<file path="src/rtl/dino_motion_if.sv">
// Bundles the frame-rate control inputs and pose outputs of dino_motion.
// master: the game/renderer side driving buttons and reading the pose.
// slave:  the dino_motion block itself.
interface dino_motion_if;
    logic        frame_tick;
    logic        jump_btn;
    logic        duck_btn;
    logic        collision;
    logic        restart;
    logic [11:0] dino_y;
    logic [1:0]  dino_state;
    logic        airborne;
    logic        game_over;

    modport master (
        output frame_tick, jump_btn, duck_btn, collision, restart,
        input  dino_y, dino_state, airborne, game_over
    );

    modport slave (
        input  frame_tick, jump_btn, duck_btn, collision, restart,
        output dino_y, dino_state, airborne, game_over
    );
endinterface

</file>
<file path="src/rtl/dino_motion.sv">
// Per-frame dinosaur physics and pose controller (pixel clock domain).
// Position/velocity advance only on frame_tick; collision and restart act
// on any cycle. Optional macro DINO_FAST_FALL_EN: holding duck_btn while
// airborne doubles gravity for that frame's velocity update.
module dino_motion #(
    parameter int unsigned GROUND_Y    = 200,
    parameter int unsigned MIN_Y       = 16,
    parameter int unsigned JUMP_V      = 12,
    parameter int unsigned GRAVITY     = 1,
    parameter int unsigned MAX_FALL    = 15,
    parameter int unsigned ANIM_FRAMES = 6
) (
    input  logic           pixel_clk,
    input  logic           rst,
    dino_motion_if.slave   bus
);

    typedef enum logic [1:0] {
        StRunA = 2'd0,
        StRunB = 2'd1,
        StJump = 2'd2,
        StDead = 2'd3
    } state_e;

    localparam logic        [11:0] GROUND_Y12  = 12'(GROUND_Y);
    localparam logic        [11:0] TAKEOFF_Y   = 12'(GROUND_Y - JUMP_V);
    localparam logic signed [12:0] GROUND_S    = 13'(GROUND_Y);
    localparam logic signed [12:0] MIN_S       = 13'(MIN_Y);
    localparam logic        [11:0] MIN_Y12     = 12'(MIN_Y);
    localparam int                 TAKEOFF_INT = int'(GRAVITY) - int'(JUMP_V);
    localparam logic signed [7:0]  TAKEOFF_VEL = 8'(TAKEOFF_INT);
    localparam logic signed [8:0]  MAX_FALL_S  = 9'(MAX_FALL);
    localparam logic signed [7:0]  MAX_FALL_V  = 8'(MAX_FALL);
    localparam logic signed [8:0]  GRAV_NORM   = 9'(GRAVITY);
    localparam logic        [7:0]  ANIM_LAST   = 8'(ANIM_FRAMES - 1);

    state_e             state_q, state_d;
    logic [11:0]        y_q, y_d;
    logic signed [7:0]  vel_q, vel_d;
    logic [7:0]         anim_q, anim_d;
    logic               pending_q, pending_d;
    logic               airborne_q, game_over_q;
    logic               jump_q, restart_q;

    logic               jump_edge;
    logic               restart_edge;
    logic signed [8:0]  grav;
    logic signed [8:0]  vel_sum;
    logic signed [7:0]  vel_clamped;
    logic signed [12:0] next_y;

    assign jump_edge    = bus.jump_btn & ~jump_q;
    assign restart_edge = bus.restart & ~restart_q;

`ifdef DINO_FAST_FALL_EN
    localparam logic signed [8:0] GRAV_FAST = 9'(2 * GRAVITY);
    assign grav = bus.duck_btn ? GRAV_FAST : GRAV_NORM;
`else
    logic unused_duck;
    assign grav        = GRAV_NORM;
    assign unused_duck = bus.duck_btn;
`endif

    // Airborne kinematics: candidate position and gravity-limited velocity.
    assign next_y      = $signed({1'b0, y_q}) + $signed({{5{vel_q[7]}}, vel_q});
    assign vel_sum     = $signed({vel_q[7], vel_q}) + grav;
    assign vel_clamped = (vel_sum > MAX_FALL_S) ? MAX_FALL_V : vel_sum[7:0];

    // Next-state logic: death/restart act immediately, motion only on frame_tick.
    always_comb begin
        state_d   = state_q;
        y_d       = y_q;
        vel_d     = vel_q;
        anim_d    = anim_q;
        pending_d = pending_q;

        // Pending jump lives until the next tick, used or not.
        if (bus.frame_tick) begin
            pending_d = 1'b0;
        end else if (jump_edge) begin
            pending_d = 1'b1;
        end

        if (state_q == StDead) begin
            if (restart_edge) begin
                state_d   = StRunA;
                y_d       = GROUND_Y12;
                vel_d     = '0;
                anim_d    = '0;
                pending_d = 1'b0;
            end
        end else if (bus.collision) begin
            // Freeze y and velocity; this cycle's tick is discarded.
            state_d = StDead;
        end else if (bus.frame_tick) begin
            case (state_q)
                StRunA, StRunB: begin
                    // Same-cycle edge counts for this tick.
                    if (pending_q || jump_edge) begin
                        state_d = StJump;
                        y_d     = TAKEOFF_Y;
                        vel_d   = TAKEOFF_VEL;
                    end else if (anim_q == ANIM_LAST) begin
                        anim_d  = '0;
                        state_d = (state_q == StRunA) ? StRunB : StRunA;
                    end else begin
                        anim_d = anim_q + 8'd1;
                    end
                end
                StJump: begin
                    if (!vel_q[7] && (next_y >= GROUND_S)) begin
                        state_d = StRunA;
                        y_d     = GROUND_Y12;
                        vel_d   = '0;
                        anim_d  = '0;
                    end else begin
                        y_d   = (next_y < MIN_S) ? MIN_Y12 : next_y[11:0];
                        vel_d = vel_clamped;
                    end
                end
                default: ;
            endcase
        end
    end

    // State, pose and edge-detect registers.
    always_ff @(posedge pixel_clk) begin
        if (rst) begin
            state_q     <= StRunA;
            y_q         <= GROUND_Y12;
            vel_q       <= '0;
            anim_q      <= '0;
            pending_q   <= 1'b0;
            airborne_q  <= 1'b0;
            game_over_q <= 1'b0;
            jump_q      <= 1'b0;
            restart_q   <= 1'b0;
        end else begin
            state_q     <= state_d;
            y_q         <= y_d;
            vel_q       <= vel_d;
            anim_q      <= anim_d;
            pending_q   <= pending_d;
            airborne_q  <= (state_d == StJump);
            game_over_q <= (state_d == StDead);
            jump_q      <= bus.jump_btn;
            restart_q   <= bus.restart;
        end
    end

    assign bus.dino_y     = y_q;
    assign bus.dino_state = state_q;
    assign bus.airborne   = airborne_q;
    assign bus.game_over  = game_over_q;

endmodule

</file>
<file path="src/flat_wrapper.sv">
// flat-port wrapper written by rule: the top's interface ports become plain ports
module dino_motion_flat 
#(
    parameter int unsigned GROUND_Y    = 200,
    parameter int unsigned MIN_Y       = 16,
    parameter int unsigned JUMP_V      = 12,
    parameter int unsigned GRAVITY     = 1,
    parameter int unsigned MAX_FALL    = 15,
    parameter int unsigned ANIM_FRAMES = 6
)
  (pixel_clk, rst, bus_frame_tick, bus_jump_btn, bus_duck_btn, bus_collision, bus_restart, bus_dino_y, bus_dino_state, bus_airborne, bus_game_over);
  dino_motion_if bus_i ();
  input  logic pixel_clk;
  input  logic rst;
  input wire logic [$bits(bus_i.frame_tick)-1:0] bus_frame_tick;
  input wire logic [$bits(bus_i.jump_btn)-1:0] bus_jump_btn;
  input wire logic [$bits(bus_i.duck_btn)-1:0] bus_duck_btn;
  input wire logic [$bits(bus_i.collision)-1:0] bus_collision;
  input wire logic [$bits(bus_i.restart)-1:0] bus_restart;
  output wire logic [$bits(bus_i.dino_y)-1:0] bus_dino_y;
  output wire logic [$bits(bus_i.dino_state)-1:0] bus_dino_state;
  output wire logic [$bits(bus_i.airborne)-1:0] bus_airborne;
  output wire logic [$bits(bus_i.game_over)-1:0] bus_game_over;
  assign bus_i.frame_tick = bus_frame_tick;
  assign bus_i.jump_btn = bus_jump_btn;
  assign bus_i.duck_btn = bus_duck_btn;
  assign bus_i.collision = bus_collision;
  assign bus_i.restart = bus_restart;
  assign bus_dino_y = bus_i.dino_y;
  assign bus_dino_state = bus_i.dino_state;
  assign bus_airborne = bus_i.airborne;
  assign bus_game_over = bus_i.game_over;
  dino_motion #(.GROUND_Y(GROUND_Y), .MIN_Y(MIN_Y), .JUMP_V(JUMP_V), .GRAVITY(GRAVITY), .MAX_FALL(MAX_FALL), .ANIM_FRAMES(ANIM_FRAMES)) u_core (.pixel_clk(pixel_clk), .rst(rst), .bus(bus_i));
endmodule
</file>
<file path="config.mk">
export PLATFORM = asap7
export DESIGN_NAME = dino_motion_flat
export DESIGN_NICKNAME = d
export VERILOG_FILES = /design/src/rtl/dino_motion_if.sv /design/src/rtl/dino_motion.sv /design/src/flat_wrapper.sv
export SDC_FILE = /design/constraint.sdc
export NUM_CORES = 1
export LEC_CHECK = 0
export BUFFER_PORTS_ARGS = -buffer_cell BUFx2_ASAP7_75t_R
export CAP_MARGIN = 30
export CORE_MARGIN = 1
export CORE_UTILIZATION = 34
export CORNER = TC
export CTS_CLUSTER_SIZE = 16
export DETAILED_ROUTE_END_ITERATION = 7
export GPL_ROUTABILITY_DRIVEN = 0
export SLEW_MARGIN = 40
export SYNTH_ARGS = -nofsm -noshare
export SYNTH_HDL_FRONTEND = slang
export SYNTH_SLANG_ARGS = --single-unit
</file>
<file path="constraint.sdc">
# times in ps, capacitances in fF
create_clock -name pixel_clk -period 1414 [get_ports pixel_clk]
set_clock_uncertainty 20 [all_clocks]
set_input_delay 0 -clock pixel_clk [delete_from_list [all_inputs] [get_ports pixel_clk]]
set_output_delay 0 -clock pixel_clk [all_outputs]
set_load 1 [all_outputs]
</file>
# [Yosys cells after proc, flatten, opt, wreduce, memory -nomap -nowiden]
# Index checks and enable logic that the tools add are counted.
[classes] n_reduce_logical=9 mux=36 shift=0 magnitude_cmp=3 n_div=0 bitwise=4 addsub=3 n_eq_ne=11 n_mul=0
[ops] op="$mux 8" count=13
[ops] op="$mux 12" count=7
[ops] op="$pmux 8 s2" count=2
[ops] op="$pmux 12 s2" count=1
[ops] op="$mux 2" count=7
[ops] op="$add 13x8->13" count=1
[ops] op="$ge 13x9->1 const B" count=1
[ops] op="$lt 13x6->1 const B" count=1
[ops] op="$add 8x2->9 const B" count=1
[ops] op="$gt 9x5->1 const B" count=1
[ops] op="$add 8x1->8 const B" count=1
[ops] op="$eq 2x2->1 const B" count=4
[ops] op="$eq 8x3->1 const B" count=1
[ops] op="$ne 3x1->1 const B" count=2
[ops] op="$reduce_and 6->1" count=1
[ops] op="$mux 1" count=5
[ops] op="$reduce_and 5->1" count=1
[ops] op="$ne 2x1->1 const B" count=2
[ops] op="$pmux 2 s2" count=1
[ops] op="$ne 3x2->1 const B" count=1
[ops] op="$reduce_bool 3->1" count=1
[ops] op="$and 1x1->1" count=2
[ops] op="$eq 2x1->1 const B" count=1
[ops] op="$logic_not 2->1" count=1
[ops] op="6 further kinds" count=7
[totals] regBits=35 in_bits=7 ram_bits=0 latchBits=0 romBits=0 out_inout_bits=16 word_cells=75 memories=0

# [Logic depth before layout (Yosys ltp)]
# Gate-level depths: netlist (run 1).
[depth] ltp_word=9 mapped_depth=13 depth_no_buf=11

# [Worst setup path after synthesis (run 1)]
# OpenSTA, ideal clock, no wires.
[synth_timing] kind="register to register" start="register u_core.vel_q[1]" end="register u_core.y_q[11] (netlist: u_core.bus.dino_y[11])" stages_incl_launch_ff=13 arrival_time_ps=454.7 path_buffers=1 setup_ps=21.5 synth_period_minus_slack_ps=496.1 path_slack_ps=917.9 cell_sequence="DFFHQNx1 -> INVx1 -> FAx1 -> MAJx2 -> MAJx2 -> OR3x2 -> AO21x2 -> OA211x2 -> AO32x2 -> OR3x1 -> BUFx6f -> OR5x1 -> AOI21x1"
[synth_via] elab_chain_cells=8
[synth_lines] item="start, declared" line_no="dino_motion.sv:39" source="logic signed [7:0] vel_q, vel_d;"
[synth_lines] item="start signal, assigned" line_no="dino_motion.sv:141" source="vel_q <= vel_d;"
[synth_lines] item="$add 13x8->13 (*)" line_no="dino_motion.sv:65" source="assign next_y = $signed({1'b0, y_q}) + $signed({{5{vel_q[7]}}, vel_q});"
[synth_lines] item="$lt 13x6->1 / $ge 13x9->1 (equally long branches)" line_no="dino_motion.sv:117, dino_motion.sv:111"
[synth_lines] item="$mux 12 / $logic_and 1x1->1 (equally long branches)" line_no="dino_motion.sv:117, dino_motion.sv:111"
[synth_lines] item="$mux 12 (*)" line_no="dino_motion.sv:111" source="if (!vel_q[7] && (next_y >= GROUND_S)) begin"
[synth_lines] item="$pmux 12 s2 (*)" line_no="dino_motion.sv:96" source="case (state_q)"
[synth_lines] item="$mux 12 (*)" line_no="dino_motion.sv:95" source="end else if (bus.frame_tick) begin"
[synth_lines] item="$mux 12 (*)" line_no="dino_motion.sv:92" source="end else if (bus.collision) begin"
[synth_lines] item="$mux 12 (*)" line_no="dino_motion.sv:84" source="if (state_q == StDead) begin"
[synth_lines] item="end signal, assigned" line_no="dino_motion.sv:140" source="y_q <= y_d;"
[synth_lines] item="end, declared" line_no="dino_motion.sv:38" source="logic [11:0] y_q, y_d;"
# Mark *: on every way between the ends. The rest lies on a longest branch, timed or not. The select of a mux whose other input is x is not followed.
# A chain may end at the register's enable or synchronous reset.

# [Final worst setup path (run 1)]
[layout_timing] start="register u_core.vel_q[7]" end="register u_core.y_q[11] (netlist: u_core.bus.dino_y[11])"
[layout_via] elab_chain_cells=8
[layout_lines] item="$add 13x8->13" line_no="dino_motion.sv:65"
[layout_lines] item="$lt 13x6->1 / $ge 13x9->1 (equally long branches)" line_no="dino_motion.sv:117, dino_motion.sv:111"
[layout_lines] item="$mux 12 / $logic_and 1x1->1 (equally long branches)" line_no="dino_motion.sv:117, dino_motion.sv:111"
[layout_lines] item="$mux 12 (*)" line_no="dino_motion.sv:111"
[layout_lines] item="$pmux 12 s2 (*)" line_no="dino_motion.sv:96"
[layout_lines] item="$mux 12 (*)" line_no="dino_motion.sv:95"
[layout_lines] item="$mux 12 (*)" line_no="dino_motion.sv:92"
[layout_lines] item="$mux 12 (*)" line_no="dino_motion.sv:84"
# Marks and branches as above.

==> results by group, run 1 <==
Status
  • Status: finished clean

STA
  • Max-slew headroom: 0.4597
  • Final hold vios: 0
  • Fin crit period: 542.5 ps
  • Final setup viols: 0
  • Setup TNS: 0 ps
  • Post-route clock period utilization: 0.3837
  • RSZ-0062 raised after global routing: false
  • Fmax: 1843 MHz
  • Slew Limit Fails: 0
  • Worst Tran Pin Value: 172.9 ps

Power and ir drop
  • Clock network fraction of total power: 0.188
  • Combinational share of power: 0.352
  • Sequential power share: 0.460
  • Net Sw Frac: 0.3389
  • Peak VDD IR: 0.4168 mV
  • Total power: 72.54 uW
  • Static leakage: 38.36 nW
  • Pwr dens: 1693 nW/um^2
  • Internal power: 47.92 uW
  • Switching pwr: 24.59 uW

Die
  • Die ar.: 160.0 um^2
  • Starting Density: 0.3459
  • Die width: 12.65 um
  • # rows: 39
  • Core area: 111.5 um^2
  • Die height: 12.65 um
  • # IOs: 23

Placed design
  • Cell Area, Placed: 40.87 um^2
  • Inst Count DP: 401
  • PortBufs: 21
  • Post-DP HPWL: 563.7 um

Yosys
  • Asr flop ratio synth: 0
  • Synth unique cells: 37
  • Syn Nets: 324
  • Syn Inst Count: 316
  • Mapped Area: 38.55 um^2
  • Synthesized flop and latch total: 35
  • Synth warn: 1
  • Syn_area_per_cell: 0.1220 um^2
  • Seq/Total Area, Yosys: 0.2648
  • Synth Flop Type: DFFHQNx1

Layout
  • Ant. Diodes: 0
  • Final core occ: 0.3844
  • Final Non-Filler Cells: 428
  • Share of layout cells above drive strength 1: 0.4286
  • Multi-input logic area: 24.71 um^2
  • Most frequent cells in the layout: BUFx2 (48), INVx1 (43), DFFHQNx1 (35), OA21x2 (24), AND2x2 (19)
  • Nets: 359
  • Area Overhead vs Synth: 11.12%
  • Most common cell after layout, fill and taps aside: BUFx2
  • Total area of sequential cells: 10.21 um^2
  • Fillers: 553
  • Design Area, Final: 42.84 um^2

Clock network
  • Worst-Skew Late Latency: 52 ps
  • Post_cts resized: 0
  • Clock Tree Root: BUFx2
  • TritonCTS Buffers: 5
  • Num Clock Sinks: 35
  • Clk buf depth: 2
  • CTS Hold Buffers Added: 21
  • Postcts setup bufs: 0
  • H-tree lvl count: 2
  • Worst-path clk slew: 31 ps
  • CTS tree: built

Routing
  • Detail Route Antenna Nets: 0
  • M3 Wirelength: 385 um
  • DRC viols: 0
  • First drt pass iteration count: 3
  • WL per Instance: 1.804 um
  • Via density: 6.748
  • Routed wl M4: 46 um
  • Total wire length: 772 um
  • M2 WL: 323 um
  • Detailed Route Iter0 Violations: 39
  • Via count: 2,888

Global route
  • Largest net degree at the start of global routing: 22
  • First-pass GRT wire length: 1.270 mm
  • Overflow after GRT: 0
  • Vias in the first global route: 2,707
  • Total track usage: 0.05941

Setup path
  • Crit path DAT: 560 ps
  • Setup crit end kind: flip-flop
  • Req. time, crit path: 1432 ps
  • FF-to-FF path depth: 9
  • Crit start category: flip-flop
  • CP Class: reg2reg
  • CP Max Fanout: 21

Hold path
  • Worst hold path depth: 6
  • Hold/Removal Path Class: in2reg

Run
  • Number of max-cap violations: 0
## synth_stat cells (all sizes together) (5+ instances only)
cell type | instances | share of area
OAI21 | 8 | 0.024
BUF | 16 | 0.045
OR3 | 17 | 0.039
OR2 | 9 | 0.020
OR5 | 5 | 0.015
NAND2 | 17 | 0.039
OR4 | 11 | 0.030
OA211 | 12 | 0.036
AOI21 | 12 | 0.036
AND3 | 12 | 0.027
INV | 43 | 0.049
OA21 | 24 | 0.064
MAJ | 6 | 0.020
AND4 | 5 | 0.013
AO21 | 15 | 0.034
AND2 | 19 | 0.043
NOR2 | 9 | 0.020
DFFHQN | 35 | 0.26
XOR2 | 8 | 0.033
XNOR2 | 11 | 0.046
## through the flow
| stage | hold WS (ps) | setup WS [ps] |
|---|---|---|
| after detailed placement | 6.033 | 877.6 |
| after global placement | 5.567 | 875.0 |
| after global routing | 2.154 | 856.4 |
| final | 3.199 | 871.5 |
| after floorplan | -12.96 | 917.9 |
| after CTS | 0.9246 | 873.7 |
## path summary, 6_finish.rpt
path | to | startpoint | slack (ps)
worst max-delay path | u_core.bus.dino_y[11] | u_core.vel_q[7] | 871
worst min-delay path | u_core.anim_q[2] | rst | 3
worst max register to register | u_core.bus.dino_y[11] | u_core.vel_q[7] | 871
worst min register to register | u_core.vel_q[6] | u_core.vel_q[6] | 49
## layout make-up
type / instances / share of cell area
clock buffers: 6 / 0.01021
inverters: 43 / 0.04391
multi-input cells: 222 / 0.5769
flip-flops and latches: 35 / 0.2383
well taps: 78 / 0.05310
repair buffers: 44 / 0.07760
## state kept, by name (all words and copies together), names as in the netlist
register	cells
u_core.bus.dino_y	12
u_core.restart_q	1
u_core.bus.game_over	1
u_core.bus.dino_state	2
u_core.vel_q	8
u_core.jump_q	1
u_core.bus.airborne	1
u_core.pending_q	1
u_core.anim_q	8
## per-layer routing
metal	track usage	part of all wire	vias up
M1	-	-	1173
M2	0.1396	0.42	1583
M3	0.1226	0.50	113
M4	0.01276	0.060	19
M5	0.01318	0.021	0
M6	0	0	0
M7	0	0	-
## cells by family after synthesis
logic type,after synthesis,share of synthesized area
DFF,35,0.2648
buffers and inverters,59,0.09418
AOI/OAI and AO/OA,91,0.2848
and+or+nand+nor,105,0.2515
adders and majority gates,7,0.02572
xor gates and xnor gates,19,0.07905
## power groups by stage
stage                     Combinational, mW  Sequential (mW)  Clock [mW]
after global routing                 0.0267           0.0335      0.0147
after detailed placement             0.0244           0.0346           0
after global placement               0.0241           0.0346           0
final                                0.0256           0.0334      0.0136
after CTS                            0.0256           0.0333      0.0140
after floorplan                      0.0231           0.0334           0
## critical path: stages, from the launching register on
cell and delay, ps:
DFFHQNx1 127, INVx1 68, OR3x1 42, AND2x2 22, OR3x1 33, OA211x2 33
AO32x2 46, OR3x1 63, OR5x1 57, AOI21x1 13
Power figures use the tool's default switching activity.
==> run 2: changes to the inputs <==
--- a/config.mk
+++ b/config.mk
@@ -5,6 +5,7 @@
 export SDC_FILE = /design/constraint.sdc
 export NUM_CORES = 1
 export LEC_CHECK = 0
+export ABC_AREA = 1
 export BUFFER_PORTS_ARGS = -buffer_cell BUFx2_ASAP7_75t_R
 export CAP_MARGIN = 30
 export CORE_MARGIN = 1
==> constraint.sdc (replaced) <==
# times in ps, capacitances in fF
create_clock -name pixel_clk -period 450 [get_ports pixel_clk]
set_clock_uncertainty 20 [all_clocks]
set_input_delay 0 -clock pixel_clk [delete_from_list [all_inputs] [get_ports pixel_clk]]
set_output_delay 0 -clock pixel_clk [all_outputs]
set_load 1 [all_outputs]
==> results by group, run 2 <==
Status
  • Status: finished clean

Routing
  • Via density: 6.027 (-11%)
  • Routed wl M4: 30 um (-35%)
  • M3 Wirelength: 417 um (+8.3%)
  • Via count: 3,110 (+7.7%)
  • M2 WL: 344 um (+6.5%)
  • DRC viols: 0 (unchanged)
  • First drt pass iteration count: 2 (-1)
  • WL per Instance: 1.587 um (-12%)
  • Detail Route Antenna Nets: 0 (unchanged)
  • Detailed Route Iter0 Violations: 43 (+10%)
  • Total wire length: 819 um (+6.1%)

Power and ir drop
  • Pwr dens: 5509 nW/um^2 (+230%)
  • Peak VDD IR: 2.373 mV (+470%)
  • Static leakage: 43.92 nW (+14%)
  • Total power: 274.0 uW (+280%)

Setup path
  • Flop-to-flop setup slack: 21 ps (-851 ps)
  • CP Class: reg2reg
  • Req. time, crit path: 483 ps (-949 ps)
  • Setup crit end kind: flip-flop
  • Crit path DAT: 462 ps (-98 ps)
  • CP Max Fanout: 9 (-57%)
  • Crit start category: flip-flop

Die
  • # IOs: 23 (unchanged)
  • Die height: 13.31 um (+5.3%)
  • Die ar.: 177.2 um^2 (+11%)
  • Core area: 124.9 um^2 (+12%)
  • Die width: 13.31 um (+5.3%)
  • # rows: 41 (+5.1%)
  • Starting Density: 0.3483 (+0.002451)

Layout
  • Ant. Diodes: 0 (unchanged)
  • Number of flip-flops in the largest register: 12 (unchanged)
  • Most frequent cells in the layout: INVx1 (61), NOR2x1 (47), BUFx2 (41), NAND2x1 (38)
  • Area Overhead vs Synth: 14.27%
  • Final Non-Filler Cells: 516 (+21%)
  • Share of layout cells above drive strength 1: 0.3041 (-0.1244)
  • Most common cell after layout, fill and taps aside: INVx1
  • Design Area, Final: 49.73 um^2 (+16%)
  • Final core occ: 0.3981 (+0.01371)
  • Fillers: 647 (+17%)
  • Nets: 441 (+23%)

STA
  • Setup TNS: 0 ps (unchanged)
  • Worst Tran Pin Value: 108.5 ps (-64.36 ps)
  • Fin crit period: 429.4 ps (-113.2 ps)
  • RSZ-0062 raised after global routing: false
  • Post-route clock period utilization: 0.9541 (+0.5704)
  • Final hold vios: 0 (unchanged)
  • Final setup viols: 0 (unchanged)
  • Fmax: 2329 MHz (+26%)
  • Slew Limit Fails: 0 (unchanged)
  • Max-slew headroom: 0.6608 (+0.2011)

Clock network
  • H-tree lvl count: 2 (unchanged)
  • TritonCTS Buffers: 5 (unchanged)
  • Clk buf depth: 2 (unchanged)
  • Clock Tree Root: BUFx4
  • Worst-path clk slew: 22 ps (-9 ps)
  • Worst-Skew Late Latency: 57 ps (+5 ps)
  • Num Clock Sinks: 35 (unchanged)
  • CTS tree: built

Yosys
  • Synth unique cells: 29 (-22%)
  • Most frequent cells after synthesis: INVx1 (61), NOR2x1 (47), NAND2x1 (38)
  • Mapped Area: 43.52 um^2 (+13%)
  • Syn_area_per_cell: 0.1139 um^2 (-6.6%)
  • Syn Inst Count: 382 (+21%)
  • Top-count cell post-synth: INVx1
  • Synth top area share: 0.2345 (-0.03024)
  • Seq/Total Area, Yosys: 0.2345 (-0.03024)
  • Yosys top cell by area: DFFHQNx1
  • Synth warn: 1 (unchanged)
  • Asr flop ratio synth: 0 (unchanged)
  • Syn Nets: 390 (+20%)
  • Synth area leaders: DFFHQNx1 (23%), NOR2x1 (9.4%), AOI21x1 (9.4%)
  • Synthesized flop and latch total: 35 (unchanged)
  • Synth Flop Type: DFFHQNx1

Run
  • Number of max-cap violations: 0 (unchanged)

Global route
  • Largest net degree at the start of global routing: 16 (-27%)
  • First-pass GRT wire length: 1.367 mm (+7.6%)
  • Vias in the first global route: 3,074 (+14%)
  • Overflow after GRT: 0 (unchanged)
  • Total track usage: 0.05950 (+0.00008806)

Placed design
  • Inst Count DP: 489 (+22%)
  • PortBufs: 21 (unchanged)
  • Cell Area, Placed: 47.62 um^2 (+17%)
  • Post-DP HPWL: 647.6 um (+15%)

Hold path
  • Hold/Removal Path Class: in2reg
[run 2: changes by cell type in the layout (fill, tap and decap cells not counted), moves of 15 or more]
cell,before,now
AOI21x1,12,35
BUFx3,0,15
NAND2x1,17,38
NOR2x1,9,47
INVx1,43,61
OAI21x1,8,29
[run 2: repair_timing]
action                                 in CTS  in global routing
endpoints found under the hold margin      25                  0
setup buffers                               0                  0
hold buffers                               19                  0
resized for setup                           0                  0
[run 2: metrics by stage]
step | setup WS, ps | hold WS [ps]
final | 20.64 | 3.817
after global routing | 1.032 | 4.752
after CTS | 21.59 | 2.384
after detailed placement | 18.06 | 4.354
after global placement | 23.12 | 3.954
after floorplan | 33.55 | -15.09
[run 2: power breakdown]
group	leakage (nW)	switching, mW	total [mW]	internal, mW
sequential	7.77	0.00597	0.104	0.0983
clock	0.819	0.0336	0.0577	0.0241
combinational	35.3	0.0670	0.112	0.0450
[run 2: kinds of logic (layout without fill, tap and decap cells)]
family                   after synthesis  count (layout)  share of synthesized area
AO/OA/AOI/OAI                        109             109                     0.2707
XOR/XNOR                              27              27                     0.1005
adder cells (fa/ha/maj)                2               2                   0.007705
buffers and inverters                 78             130                    0.09615
flip-flops                            35              35                     0.2345
AND/OR/NAND/NOR                      131             131                     0.2905
[run 2: final timing paths]
check / from / end / depth (start not counted)
hold reg to reg: u_core.anim_q[7] / u_core.anim_q[7] / 3
setup reg to reg: u_core.bus.dino_y[0] / u_core.anim_q[1] / 15
setup / recovery: u_core.bus.dino_y[0] / u_core.anim_q[1] / 15
hold / removal: rst / u_core.vel_q[2] / 5
[run 2: layer usage]
metal,GRT usage,part of all wire
M7,0,0
M6,0,0
M5,0.01994,0.032
M4,0.01096,0.037
M3,0.1269,0.51
M2,0.1306,0.42
[run 2: final cells by class]
cell class                      instances  area [um^2]  share of cell area
Sequential cell                        35        10.21              0.2052
Clock buffer                            6       0.5832             0.01173
Clock inverter                          2       0.1458            0.002932
Inverter                               67        3.047             0.06127
Timing Repair Buffer                   55        4.228             0.08502
Tap cell                               82        2.391             0.04808
Multi-Input combinational cell        269        29.13              0.5858
[run 2: critical path, cell delays in order (launching register included)]
cell      delay (ps)
DFFHQNx1          67
NOR2x2            21
FAx1              23
INVx1             20
NAND2x1           20
AOI21x1           24
INVx1             17
OAI21x1           16
XOR2x2            42
AOI21x1           18
NAND2x1           20
OAI21x1           12
AOI21x1           53
INVx3             19
NOR2x1            15
NOR2x1            12
==> run 3: changes to the inputs <==
--- a/config.mk
+++ b/config.mk
@@ -11,9 +11,10 @@
 export CORE_MARGIN = 1
 export CORE_UTILIZATION = 34
 export CORNER = TC
-export CTS_CLUSTER_SIZE = 16
+export CTS_CLUSTER_SIZE = 25
 export DETAILED_ROUTE_END_ITERATION = 7
 export GPL_ROUTABILITY_DRIVEN = 0
+export PLACE_DENSITY = 0.55
 export SLEW_MARGIN = 40
 export SYNTH_ARGS = -nofsm -noshare
 export SYNTH_HDL_FRONTEND = slang
==> results by group, run 3 (synthesis gave the netlist of run 2 again) <==
Status
  • Status: finished clean

Layout
  • Multi-input logic area: 29.13 um^2 (unchanged)
  • Total area of sequential cells: 10.21 um^2 (unchanged)
  • Share of layout cells above drive strength 1: 0.3025 (-0.001607)
  • Ant. Diodes: 0 (unchanged)
  • Number of flip-flops in the largest register: 12 (unchanged)
  • Nets: 440 (-0.23%)
  • Most frequent cells in the layout: INVx1 (61), NOR2x1 (47), BUFx2 (40), NAND2x1 (38)
  • Fillers: 659 (+1.9%)
  • Area Overhead vs Synth: 14.47%
  • Most common cell after layout, fill and taps aside: INVx1

Clock network
  • Worst-Skew Late Latency: 57 ps (about the same)
  • Clk buf depth: 2 (unchanged)
  • TritonCTS Buffers: 5 (unchanged)
  • Num Clock Sinks: 35 (unchanged)
  • Worst-path clk slew: 23 ps (about the same)
  • Clock Tree Root: BUFx4
  • CTS tree: built
  • H-tree lvl count: 2 (unchanged)

Placed design
  • Dpl ws: 22.01 ps (+3.945 ps)
  • Post-DP HPWL: 669.6 um (+3.4%)
  • PortBufs: 21 (unchanged)

Power and ir drop
  • Peak VDD IR: 2.097 mV (-12%)
  • Static leakage: 44.05 nW (+0.31%)
  • Pwr dens: 5698 nW/um^2 (+3.4%)

STA
  • RSZ-0062 raised after global routing: false
  • WHS: 3.551 ps (-0.2663 ps)
  • Setup TNS: 0 ps (unchanged)
  • Setup ws final: 23.78 ps (+3.137 ps)
  • Fin crit period: 426.2 ps (-3.137 ps)
  • Final setup viols: 0 (unchanged)
  • Max-slew headroom: 0.6626 (+0.001763)
  • Final hold vios: 0 (unchanged)
  • Worst Tran Pin Value: 108.0 ps (-0.5643 ps)
  • Fmax: 2346 MHz (+0.74%)
  • Post-route clock period utilization: 0.9472 (-0.006972)
  • Slew Limit Fails: 0 (unchanged)

Setup path
  • Setup crit end: u_core.anim_q[1]
  • Crit-path cells: XNOR2x1, NOR2x2, NAND2x2, INVx1, NAND2x1, AOI21x1, OAI21x1, AOI21x1, INVx2, OAI21x1, AOI21x1, INVx3, NOR2x1, NOR2x1
  • CP startpoint: u_core.vel_q[7]
  • FF-to-FF path depth: 14 (-1)
  • Crit path DAT: 459 ps (-3 ps)
  • Flop-to-flop setup slack: 24 ps (+3 ps)
  • Setup crit end kind: flip-flop
  • R2r endpoint: u_core.anim_q[1]
  • CP dominant cell by count: AOI21x1
  • CP Max Fanout: 9 (unchanged)
  • Req. time, crit path: 483 ps (about the same)
  • R2r startpoint: u_core.vel_q[7]
  • Max incr delay on CP: 86 ps (+18 ps)
  • Crit start category: flip-flop
  • CP Class: reg2reg
  • CP max stage cell: DFFHQNx1

Global route
  • First-pass GRT wire length: 1.401 mm (+2.5%)
  • Total track usage: 0.06145 (+0.001950)
  • Largest net degree at the start of global routing: 16 (unchanged)
  • Vias in the first global route: 3,054 (-0.65%)
  • Overflow after GRT: 0 (unchanged)

Die
  • # IOs: 23 (unchanged)
  • # rows: 41 (unchanged)
  • Starting Density: 0.3483 (unchanged)
  • Die width: 13.31 um (unchanged)
  • Core area: 124.9 um^2 (unchanged)
  • Die ar.: 177.2 um^2 (unchanged)
  • Die height: 13.31 um (unchanged)

Hold path
  • Hold/Removal Path Class: in2reg

Routing
  • Detailed Route Iter0 Violations: 36 (-16%)
  • First drt pass iteration count: 2 (unchanged)
  • Detail Route Antenna Nets: 0 (unchanged)
  • DRC viols: 0 (unchanged)
  • WL per Instance: 1.664 um (+4.8%)
  • Total wire length: 857 um (+4.6%)
  • Via density: 6.056 (+0.48%)
  • Via count: 3,119 (+0.29%)

Run
  • Number of max-cap violations: 0 (unchanged)
[run 3: changes by cell type in the layout (fill, tap and decap cells not counted), sizes merged]
cell and change:
INV -1
[run 3: where the power goes]
part | switching [mW] | internal, mW | total, mW
sequential | 0.00619 | 0.0983 | 0.104
combinational | 0.0668 | 0.0447 | 0.112
clock | 0.0335 | 0.0343 | 0.0678
total | 0.106 | 0.177 | 0.284
[run 3: layout make-up]
type,instances,share of cell area
clock inverter,1,0.001463
clock buffer,7,0.01668
timing repair buffer,54,0.08311
sequential,35,0.2049
multi-input combinational,269,0.5847
inverter,67,0.06116
tap,82,0.04800
[run 3: worst min path at each step]
| stage | from | to | slack [ps] | cells after the start |
|---|---|---|---|---|
| floorplan | bus_jump_btn | u_core.jump_q | -15 | 2 |
| global placement | bus_jump_btn | u_core.jump_q | 4 | 3 |
| detailed placement | bus_jump_btn | u_core.jump_q | 4 | 3 |
| CTS | bus_frame_tick | u_core.pending_q | 2 | 6 |
| global route | bus_frame_tick | u_core.pending_q | 5 | 6 |
| finish | rst | u_core.vel_q[2] | 4 | 5 |
[run 3: critical path: cells and delay by family (launching register included)]
family | cells | cell delay, ps
buf+inv | 3 | 47
flops | 1 | 86
compound gates | 5 | 130
xor+xnor | 1 | 49
simple gates | 5 | 86
[run 3: per-layer routing]
| metal | track usage | wire length [um] |
|---|---|---|
| M2 | 0.1366 | 366 |
| M3 | 0.1313 | 440 |
| M4 | 0.009846 | 25 |
| M5 | 0.01971 | 24 |
| M6 | 0 | 0 |
| M7 | 0 | 0 |
[run 3: timing repair]
action / 4_1_cts / 5_1_grt
hold buffers: 19 / 0
setup buffers: 0 / 0
endpoints found under the hold margin: 25 / 0
gates resized for setup: 0 / 0
[run 3: metrics by stage]
| step | cell area, um^2 | util | std cells | power (mW) |
|---|---|---|---|---|
| 4_1_cts | 49.82 | 0.3988 | 515 | 0.2864 |
| 2_1_floorplan | 43.52 | - | 382 | 0.2029 |
| 3_3_place_gp | 47.53 | 0.3804 | 488 | 0.2170 |
| 6_report | 49.82 | 0.3988 | 515 | 0.2839 |
| 3_5_place_dp | 47.53 | 0.3804 | 488 | 0.2176 |
| 5_1_grt | 49.82 | 0.3988 | 515 | 0.2942 |
